File: src/rtl/apb_pkg.sv
// Shared types and constants for the APB command master and its GPIO target.
package apb_pkg;

  typedef enum logic [1:0] {
    ST_IDLE   = 2'd0,
    ST_SETUP  = 2'd1,
    ST_ACCESS = 2'd2,
    ST_RESP   = 2'd3
  } state_e;

  // gpio_top register byte offsets
  localparam logic [7:0] RGPIO_IN    = 8'h00;
  localparam logic [7:0] RGPIO_OUT   = 8'h04;
  localparam logic [7:0] RGPIO_OE    = 8'h08;
  localparam logic [7:0] RGPIO_INTE  = 8'h0C;
  localparam logic [7:0] RGPIO_PTRIG = 8'h10;
  localparam logic [7:0] RGPIO_AUX   = 8'h14;
  localparam logic [7:0] RGPIO_CTRL  = 8'h18;
  localparam logic [7:0] RGPIO_INTS  = 8'h1C;
  localparam logic [7:0] RGPIO_ECLK  = 8'h20;
  localparam logic [7:0] RGPIO_NEC   = 8'h24;

  localparam logic RSP_OKAY   = 1'b0;
  localparam logic RSP_SLVERR = 1'b1;

  localparam int unsigned WAIT_W = 8;

endpackage

File: src/rtl/apb_cmd_master.sv
// Single-outstanding APB3 requester: valid/ready command in, APB transfer out,
// valid/ready response back, with misalignment and hung-slave reporting.
module apb_cmd_master
  import apb_pkg::*;
#(
  parameter int unsigned ADDR_W  = 32,
  parameter int unsigned DATA_W  = 32,
  parameter int unsigned TIMEOUT = 16
) (
  input  logic              pclk,
  input  logic              preset,
  input  logic              cmd_valid,
  output logic              cmd_ready,
  input  logic              cmd_write,
  input  logic [ADDR_W-1:0] cmd_addr,
  input  logic [DATA_W-1:0] cmd_wdata,
  output logic              rsp_valid,
  input  logic              rsp_ready,
  output logic [DATA_W-1:0] rsp_rdata,
  output logic              rsp_err,
  output logic              psel,
  output logic              penable,
  output logic              pwrite,
  output logic [ADDR_W-1:0] paddr,
  output logic [DATA_W-1:0] pwdata,
  input  logic [DATA_W-1:0] prdata,
  input  logic              pready
);

  localparam logic [WAIT_W-1:0] TIMEOUT_CNT = WAIT_W'(TIMEOUT);
  localparam logic [WAIT_W-1:0] WAIT_MAX    = {WAIT_W{1'b1}};

  state_e            state_q, state_d;
  logic              cmd_ready_q, cmd_ready_d;
  logic              psel_q, psel_d;
  logic              penable_q, penable_d;
  logic              pwrite_q, pwrite_d;
  logic [ADDR_W-1:0] paddr_q, paddr_d;
  logic [DATA_W-1:0] pwdata_q, pwdata_d;
  logic              rsp_valid_q, rsp_valid_d;
  logic              rsp_err_q, rsp_err_d;
  logic [DATA_W-1:0] rsp_rdata_q, rsp_rdata_d;
  logic [WAIT_W-1:0] wait_q, wait_d;
  logic [WAIT_W-1:0] wait_inc;

  // Next-state and registered-output computation
  always_comb begin
    state_d     = state_q;
    pwrite_d    = pwrite_q;
    paddr_d     = paddr_q;
    pwdata_d    = pwdata_q;
    rsp_err_d   = rsp_err_q;
    rsp_rdata_d = rsp_rdata_q;
    wait_d      = wait_q;
    wait_inc    = (wait_q == WAIT_MAX) ? wait_q : wait_q + WAIT_W'(1);

    case (state_q)
      ST_IDLE: begin
        if (cmd_valid && cmd_ready_q) begin
          pwrite_d = cmd_write;
          paddr_d  = cmd_addr;
          if (cmd_write) pwdata_d = cmd_wdata;
          if (cmd_addr[1:0] != 2'b00) begin
            state_d     = ST_RESP;
            rsp_err_d   = RSP_SLVERR;
            rsp_rdata_d = '0;
          end else begin
            state_d = ST_SETUP;
            wait_d  = '0;
          end
        end
      end
      ST_SETUP: state_d = ST_ACCESS;
      ST_ACCESS: begin
        if (pready) begin
          state_d     = ST_RESP;
          rsp_err_d   = RSP_OKAY;
          rsp_rdata_d = pwrite_q ? '0 : prdata;
        end else begin
          wait_d = wait_inc;
          // pready on the final allowed edge takes the success branch above
          if (wait_inc >= TIMEOUT_CNT) begin
            state_d     = ST_RESP;
            rsp_err_d   = RSP_SLVERR;
            rsp_rdata_d = '0;
          end
        end
      end
      ST_RESP: if (rsp_ready) state_d = ST_IDLE;
      default: state_d = ST_IDLE;
    endcase

    cmd_ready_d = (state_d == ST_IDLE);
    psel_d      = (state_d == ST_SETUP) || (state_d == ST_ACCESS);
    penable_d   = (state_d == ST_ACCESS);
    rsp_valid_d = (state_d == ST_RESP);
  end

  always_ff @(posedge pclk or negedge preset) begin
    if (!preset) begin
      state_q     <= ST_IDLE;
      cmd_ready_q <= 1'b0;
      psel_q      <= 1'b0;
      penable_q   <= 1'b0;
      pwrite_q    <= 1'b0;
      paddr_q     <= '0;
      pwdata_q    <= '0;
      rsp_valid_q <= 1'b0;
      rsp_err_q   <= 1'b0;
      rsp_rdata_q <= '0;
      wait_q      <= '0;
    end else begin
      state_q     <= state_d;
      cmd_ready_q <= cmd_ready_d;
      psel_q      <= psel_d;
      penable_q   <= penable_d;
      pwrite_q    <= pwrite_d;
      paddr_q     <= paddr_d;
      pwdata_q    <= pwdata_d;
      rsp_valid_q <= rsp_valid_d;
      rsp_err_q   <= rsp_err_d;
      rsp_rdata_q <= rsp_rdata_d;
      wait_q      <= wait_d;
    end
  end

  assign cmd_ready = cmd_ready_q;
  assign psel      = psel_q;
  assign penable   = penable_q;
  assign pwrite    = pwrite_q;
  assign paddr     = paddr_q;
  assign pwdata    = pwdata_q;
  assign rsp_valid = rsp_valid_q;
  assign rsp_err   = rsp_err_q;
  assign rsp_rdata = rsp_rdata_q;

endmodule

File: config.mk
export PLATFORM = asap7
export DESIGN_NAME = apb_cmd_master
export DESIGN_NICKNAME = d
export VERILOG_FILES = /design/src/rtl/apb_pkg.sv /design/src/rtl/apb_cmd_master.sv
export SDC_FILE = /design/constraint.sdc
export NUM_CORES = 1
export LEC_CHECK = 0
export BUFFER_PORTS_ARGS = -buffer_cell BUFx2_ASAP7_75t_R
export CORE_ASPECT_RATIO = 1.4
export CORE_MARGIN = 1
export CORE_UTILIZATION = 40
export CORNER = TC
export CTS_CLUSTER_DIAMETER = 10
export DETAILED_ROUTE_END_ITERATION = 12
export PLACE_DENSITY = 0.72
export SYNTH_ARGS = -nofsm -noshare
export SYNTH_HDL_FRONTEND = slang
export SYNTH_SLANG_ARGS = --single-unit
File: constraint.sdc
# times in ps, capacitances in fF
create_clock -name pclk -period 560 [get_ports pclk]
set_clock_uncertainty 20 [all_clocks]
set_input_delay 56 -clock pclk [delete_from_list [all_inputs] [get_ports pclk]]
set_output_delay 56 -clock pclk [all_outputs]
set_load 0.5 [all_outputs]
==> results of run 1 <==
per-stage QoR:
step           cell area [µm²]  setup WS (ps)  std cells    util  total power [mW]
6_report                 106.2          195.2       1054  0.6040            0.9872
5_1_grt                  106.2          185.9       1054  0.6040             1.025
2_1_floorplan            75.85          275.5        586       -            0.6818
3_5_place_dp             92.07          208.8        878  0.5235            0.8374
4_1_cts                  106.2          204.2       1053  0.6036            0.9873
3_3_place_gp             92.07          212.3        878  0.5235            0.8328
timing repair:
item / 4_1_cts / 5_1_grt
endpoints found under the setup margin: 0 / 0
endpoints found under the hold margin: 97 / 1
hold buffers: 159 / 1
worst max-delay path: stages, from the launching register on:
cell	delay [ps]
DFFASRHQNx1	87
OR4x1	55
AND5x1	38
OR3x1	91
AO32x1	57
registers in the layout, indices dropped and copies added, names as in the netlist, 2 cells and up:
name / flops
wait_q: 8
pwdata: 32
rsp_rdata: 32
paddr: 32
state_q: 2
cells by family after synthesis:
| family | after synthesis |
|---|---|
| buffers and inverters | 144 |
| flip-flops | 112 |
| AO/OA/AOI/OAI | 122 |
| AND/OR/NAND/NOR | 96 |
| other | 1 |
routing by layer:
metal | track usage | vias up
M1 | - | 2347
M2 | 0.1970 | 3301
M3 | 0.1760 | 499
M4 | 0.04351 | 107
M5 | 0.03134 | 0
M6 | 0 | 0
M7 | 0 | -
cell usage in the layout, fill, tap and decap left out, types with 3 or more instances in the layout:
| cell type | Yosys | final |
|---|---|---|
| NOR2x1 | 36 | 36 |
| AO21x1 | 70 | 70 |
| BUFx4 | 0 | 9 |
| NAND2x1 | 3 | 3 |
| BUFx2 | 27 | 362 |
| DFFASRHQNx1 | 112 | 112 |
| OR3x1 | 9 | 9 |
| OA21x2 | 6 | 6 |
| AOI211x1 | 3 | 3 |
| INVx1 | 113 | 113 |
| AOI21x1 | 3 | 3 |
| BUFx3 | 4 | 5 |
| AND3x1 | 33 | 33 |
| OR4x1 | 3 | 3 |
| AO32x1 | 32 | 32 |
| TIEHIx1 | 1 | 112 |
| AND2x2 | 4 | 4 |
worst paths after layout:
path                             start       endpoint  slack [ps]  cells after the start
setup / recovery             wait_q[0]  rsp_rdata[22]         195                      4
hold / removal                  preset     pwdata[16]          -5                      1
setup reg to reg             wait_q[0]  rsp_rdata[22]         195                      4
hold reg to reg                 pwrite         pwrite          43                      1
max in group asynchronous       preset       paddr[9]         373                      2
min in group pclk          cmd_addr[1]       paddr[1]           6                      3
power breakdown:
| group | switching (mW) | internal, mW | total, mW |
|---|---|---|---|
| clock | 0.0858 | 0.0501 | 0.136 |
| combinational | 0.184 | 0.226 | 0.410 |
| sequential | 0.0624 | 0.378 | 0.441 |
layout make-up:
type,count,share of cell area
clock buffer,11,0.01221
clock inverter,5,0.01139
inverter,113,0.04652
multi-input combinational,218,0.1998
sequential,112,0.3996
tap,116,0.03184
tie,112,0.04611
timing repair buffer,367,0.2525
==> out/results.txt, run 1 <==
status: finished, violations left
failing checks: negative hold slack
Worst Path Max Fanout: 32
share of the synthesized area in the top cell type: 0.5981
uppermost layer routed: M5
Final Max Slew Viols: 0
async set-reset flop share out of synthesis: 1.000
max_cap viols: 0
global-route usage over all layers: 0.09038
simple-gate share of the synthesized area: 0.1216
Hold Crit Class: in2async
gp weighted congestion: 0.5545
Final #Nets: 1,035
Synth Flop Type: DFFASRHQNx1
residual DRC count: 0
fmax: 2741 MHz
Post-Route WL: 1765 µm
Power Dens Cells: 9292 mW/mm²
CP Launch Type: register
core footprint: 175.9 µm²
H-tree levels: 3
M3 WL post-DR: 848 µm
Die H: 17.76 µm
synthesized area: 70.99 µm²
Port Buf Inserts: 203
number of CTS-inserted buffers: 9
gr ovfl total: 0
required time worst endpoint: 601 ps
die area: 235.5 µm²
First-pass DRT Iterations: 3
YS warnings: 1
row cnt: 58
layout cell share with drive strength beyond 1: 0.4243
post-route minimum period: 364.8 ps
synth top area cells: DFFASRHQNx1 (60%), AO21x1 (8.6%), INVx1 (7.0%)
Final Hold Fails: 2
Mean Syn Cell Area: 0.1495 µm²
Compound-Gate Fraction of Synth Area: 0.1774
crit path DAT: 406 ps
largest net degree at the start of global routing: 82
sequential area share after synthesis: 0.5981
largest family of logic cells by synthesized area: compound AO/OA/AOI/OAI gates
most area-hungry cell type in the Yosys netlist: DFFASRHQNx1
M4 wire length: 232 µm
kind of critical path: reg2reg
minimum hold slack: -4.935 ps
DRT M2 WL: 596 µm
FILL cells: 866
vias per cell: 5.934
CTS resizes: 0
CTS tree: built
Final Cycle Share: 0.6515
Tightest Pin Transition: 265.3 ps
Clock transition at path regs: 34 ps
clock buffer depth: 2
Setup-failing EPs final: 0
I/O pin count: 204
synth-to-layout area growth: 49.66%
storage element area: 42.46 µm²
Fin Setup TNS: 0 ps
Post-DRT Antenna Nets: 0
Clock Latency Late Sink: 68 ps
post-synthesis xor/xnor area fraction: 0
Cell variety after synth: 27
ant diodes: 0
Synth top cells by count: INVx1 (113), DFFASRHQNx1 (112), AO21x1 (70)
RSZ-0062 raised after global routing: no
DRT iter0 DRCs: 157
VDD IR-drop max: 0.004274 V
vias in the first global route: 5,839
Worst Setup End Kind: register
Mapped Cells: 475
DR vias: 6,254
post-CTS setup buffers: 0
Pleak: 69.96 nW
root buffer cell: BUFx4
first-pass GRT wire length: 2811 µm
drt wl/cell: 1.675 µm
Slew headroom: 0.1708
Yosys reg bits: 112
multi-input logic area: 21.23 µm²
CTS sink count: 112
Die X: 13.26 µm
Final HPWL DP: 1179 µm
Initial Utilization: 0.4036
Adder-Cell Fraction of Synth Area: 0
count leader, synth: INVx1
Note: power is estimated with default switching activity, not from simulation.
==> inputs of run 2 (changes only) <==
Settings changed: PLACE_DENSITY 0.72 to 0.75.
Clock period 560 ps to 310 ps, I/O delays scaled along.
==> run 2 against run 1 <==
Compared with the run above: the run ends with negative setup slack unresolved; total power up 93%; critical path depth up 2; clock power up 74%; die area unchanged.
==> out/results.txt, run 2 (synthesis gave the netlist of run 1 again) <==
Worst Setup End Kind: register
r2r worst-path depth: 6
Worst path slowest cell: DFFASRHQNx1
Post-Route WL: 2055 µm
required time worst endpoint: 340 ps
Hold Crit Class: in2reg
dpl cell area: 93.36 µm²
CP Launch Type: register
H-tree levels: 3
Final #Nets: 1,158
Post-DRT Antenna Nets: 0
largest net degree at the start of global routing: 57
Final Max Slew Viols: 0
multi-input logic area: 21.23 µm²
crit path DAT: 354 ps
VDD IR-drop max: 0.007162 V
CP startpoint: cmd_ready
Internal Power: 1.258 mW
Slew headroom: 0.3725
launch point of the worst reg-to-reg path: cmd_ready
DR vias: 6,964
Clock transition at path regs: 34 ps
cell area after layout: 115.4 µm²
fin worst setup slack: -13.41 ps
vias in the first global route: 6,104
Tightest Pin Transition: 200.8 ps
clock share of power: 0.124
gr ovfl total: 0
clock buffer depth: 2
I/O pin count: 204
Die X: 13.26 µm
CTS sink count: 112
Initial Utilization: 0.4036
kind of critical path: reg2reg
FILL cells: 754
synth-to-layout area growth: 62.52%
vias per cell: 5.917
global-route usage over all layers: 0.09487
fmax: 3092 MHz
ant diodes: 0
drt wl/cell: 1.746 µm
Fin Setup TNS: -20.63 ps
CTS tree: built
Worst Path Max Fanout: 56
storage element area: 42.46 µm²
first-pass GRT wire length: 2944 µm
Clock Latency Late Sink: 71 ps
CP Cell Sequence: INVx1 > AND4x1 > BUFx6f > AND3x1 > BUFx2 > AO21x1
Final Cycle Share: 1.043
residual DRC count: 0
M4 wire length: 263 µm
layout cell share with drive strength beyond 1: 0.4910
failing checks: negative setup slack
RSZ-0062 raised after global routing: no
gp weighted congestion: 0.5426
Setup-failing EPs final: 2
Sequential Power Share: 0.415
switching share of power: 0.3397
number of CTS-inserted buffers: 9
peak per-stage delay on the critical path: 74 ps
most common library cell in the layout ignoring fill and taps: BUFx2
Final HPWL DP: 1184 µm
Hold Crit Depth: 5
core footprint: 175.9 µm²
Final Hold Fails: 0
DRT M2 WL: 645 µm
Die H: 17.76 µm
max_cap viols: 0
Port Buf Inserts: 203
die area: 235.5 µm²
commonest non-fill, non-tap cells in the layout: BUFx2 (471), INVx1 (113), DFFASRHQNx1 (112), TIEHIx1 (112), AO21x1 (70)
Comb power frac: 0.461
status: finished, violations left
utilization after layout: 0.6559
Pleak: 79.87 nW
DRT iter0 DRCs: 186
hold_sp: cmd_write
root buffer cell: BUFx4
Psw: 0.6472 mW
First-pass DRT Iterations: 4
post-route minimum period: 323.4 ps
Power Dens Cells: 16,510 mW/mm²
row cnt: 58
M3 WL post-DR: 1053 µm
==> run 2: layout make-up <==
class / count / area share
multi-input cells: 218 / 0.1840
clock inverters: 6 / 0.009857
well taps: 116 / 0.02932
clock buffers: 10 / 0.009478
flip-flops and latches: 112 / 0.3680
tie cells: 112 / 0.04246
repair buffers: 490 / 0.3140
inverters: 113 / 0.04284
==> run 2: metrics by stage <==
| stage | setup slack, ps | std cells | hold WS (ps) | power (mW) |
|---|---|---|---|---|
| floorplan | 25.47 | 586 | -10.16 | 1.232 |
| global placement | 17.41 | 890 | 34.29 | 1.521 |
| detailed placement | 15.45 | 890 | 34.55 | 1.528 |
| CTS | 8.071 | 1089 | -32.62 | 1.860 |
| global route | 1.095 | 1177 | 0.4805 | 1.973 |
| finish | -13.41 | 1177 | 1.277 | 1.905 |
==> run 2: worst paths after layout <==
path / slack, ps / endpoint
min in group asynchronous: 3 / paddr[18]
worst max register to register: -13 / pwdata[18]
worst min-delay path: 1 / pwrite
max in group asynchronous: 177 / pwdata[15]
worst max-delay path: -13 / pwdata[18]
worst min register to register: 44 / pwrite
==> run 2: layer usage <==
layer | vias up | GRT usage | part of all wire
M7 | - | 0 | 0
M6 | 0 | 0 | 0
M5 | 0 | 0.03921 | 0.045
M4 | 112 | 0.04318 | 0.13
M3 | 573 | 0.1858 | 0.51
M2 | 3686 | 0.2021 | 0.31
M1 | 2593 | - | -
==> run 2: power groups by stage <==
stage          clock [mW]  combinational [mW]  sequential (mW)
5_1_grt             0.249               0.924            0.800
3_5_place_dp            0               0.726            0.802
4_1_cts             0.238               0.833            0.789
2_1_floorplan           0               0.445            0.787
6_report            0.236               0.879            0.790
3_3_place_gp            0               0.722            0.800
==> run 2: critical path, delay by kind of cell, from the launching register on <==
kind | cells | cell delay (ps)
compound gates | 1 | 17
flops | 1 | 74
buf+inv | 3 | 75
simple gates | 2 | 82
==> run 2: repair_timing <==
action,in CTS,in global routing
hold endpoints to repair,147,62
hold buffers,183,86
endpoints found under the setup margin,0,14
gates resized for setup,0,0
setup buffers,0,2
==> inputs of run 3 (changes only) <==
Settings changed: CORE_UTILIZATION 40 to 35, PLACE_DENSITY 0.75 to unset.
==> run 3 against run 2 <==
Compared with the run above: the run now ends clean; sequential power barely moved; utilization fell by 7.9 points; total power down 1.0%; setup slack better by 21 ps; non-clock buffer count did not move; largest power group unchanged.
==> out/results.txt, run 3 (synthesis gave the netlist of run 1 again) <==
vias per cell: 5.752
utilization after layout: 0.5766
Clock Latency Late Sink: 68 ps
I/O pin count: 204
minimum hold slack: 2.692 ps
row cnt: 62
CTS resizes: 0
Tightest Pin Transition: 111.8 ps
H-tree levels: 3
RSZ-0062 raised after global routing: no
root buffer cell: BUFx4
r2r worst-path depth: 5
vias in the first global route: 6,217
Worst path slowest cell: DFFASRHQNx1
CP startpoint: wait_q[3]
max_cap viols: 0
gp weighted congestion: 0.5692
required time worst endpoint: 352 ps
layout cell share with drive strength beyond 1: 0.4910
residual DRC count: 0
Worst Setup End Kind: register
Crit path depth: 5
fmax: 3309 MHz
Port Buf Inserts: 203
Hold Crit Depth: 5
clock buffer depth: 2
die area: 264.6 µm²
Initial Utilization: 0.3537
Setup-failing EPs final: 0
largest net degree at the start of global routing: 72
Die H: 18.85 µm
peak per-stage delay on the critical path: 72 ps
family with the most delay on the worst path: simple AND/OR/NAND/NOR gates
crit path DAT: 345 ps
Power Dens Cells: 16,300 mW/mm²
global-route usage over all layers: 0.08524
CP Launch Type: register
Post-Route WL: 1978 µm
commonest non-fill, non-tap cells in the layout: BUFx2 (473), INVx1 (113), DFFASRHQNx1 (112), TIEHIx1 (112), AO21x1 (70)
core footprint: 200.7 µm²
VDD IR-drop max: 0.004040 V
Final HPWL DP: 1293 µm
DRT iter0 DRCs: 166
ant diodes: 0
synth-to-layout area growth: 62.99%
CTS sink count: 112
Worst Path Max Fanout: 32
CTS tree: built
Die X: 14.04 µm
drt wl/cell: 1.669 µm
Final Max Slew Viols: 0
DR vias: 6,816
R2R Path End: rsp_rdata[3]
CP Cell Sequence: OR4x1 > AND5x1 > OR3x1 > BUFx3 > AO32x1
First-pass DRT Iterations: 4
Post-DRT Antenna Nets: 0
most common library cell in the layout ignoring fill and taps: BUFx2
hold_sp: cmd_write
Slew headroom: 0.6507
launch point of the worst reg-to-reg path: wait_q[3]
Total Power: 1.886 mW
status: completed
Hold Crit Class: in2reg
gr ovfl total: 0
Clock transition at path regs: 33 ps
Critical Path Sink: rsp_rdata[3]
first-pass GRT wire length: 2975 µm
worst path bufs/invs: 1
number of CTS-inserted buffers: 9
Pleak: 80.49 nW
Final Hold Fails: 0
reg-to-reg setup timing slack: 8 ps
Fin Setup TNS: 0 ps
Final #Nets: 1,158
kind of critical path: reg2reg
post-route minimum period: 302.2 ps
Final Cycle Share: 0.9749
[run 3: layer usage]
| metal | track usage | routed length, µm | up-vias | share of wire |
|---|---|---|---|---|
| M1 | - | - | 2593 | - |
| M2 | 0.1865 | 702 | 3607 | 0.35 |
| M3 | 0.1661 | 967 | 512 | 0.49 |
| M4 | 0.03089 | 216 | 104 | 0.11 |
| M5 | 0.03723 | 92 | 0 | 0.047 |
| M6 | 0 | 0 | 0 | 0 |
| M7 | 0 | 0 | - | 0 |
[run 3: power breakdown]
group	leakage, nW	total (mW)	switching (mW)	internal [mW]
Clock	2.10	0.230	0.152	0.0784
Combinational	60.1	0.865	0.372	0.493
Sequential	18.3	0.790	0.107	0.684
[run 3: cell type report]
| class | count | area [µm²] |
|---|---|---|
| Clock inverter | 6 | 1.006 |
| Tie cell | 112 | 4.899 |
| Fill cell | 966 | 84.97 |
| Tap cell | 124 | 3.616 |
| Clock buffer | 10 | 1.123 |
| Inverter | 113 | 4.943 |
| Sequential cell | 112 | 42.46 |
| Multi-Input combinational cell | 218 | 21.23 |
| Timing Repair Buffer | 490 | 36.44 |
[run 3: how the worst min path moves through the flow]
| stage | endpoint | slack (ps) |
|---|---|---|
| 2_1_floorplan | cmd_ready | -10 |
| 3_3_place_gp | rsp_rdata[15] | 23 |
| 3_5_place_dp | rsp_rdata[14] | 24 |
| 4_1_cts | pwdata[28] | -32 |
| 5_1_grt | rsp_rdata[2] | 0.3 |
| 6_report | pwrite | 3 |
[run 3: stage by stage]
| stage | cells | instance area (µm²) | setup slack (ps) |
|---|---|---|---|
| 4_1_cts | 1097 | 109.3 | 7.276 |
| 5_1_grt | 1185 | 115.7 | 2.597 |
| 6_report | 1185 | 115.7 | 7.775 |
| 2_1_floorplan | 586 | 75.85 | 25.47 |
| 3_3_place_gp | 897 | 93.73 | 19.93 |
| 3_5_place_dp | 897 | 93.73 | 14.99 |
[run 3: what timing repair did]
item / in CTS / in global routing
hold buffers: 184 / 87
setup endpoints to repair: 0 / 5
setup buffers: 0 / 1
hold endpoints to repair: 136 / 62
[run 3: tightest hold or removal path, stage by stage]
cell     delay [ps]
BUFx2            16
INVx1             8
OR4x1            19
BUFx3            25
OAI21x1           9
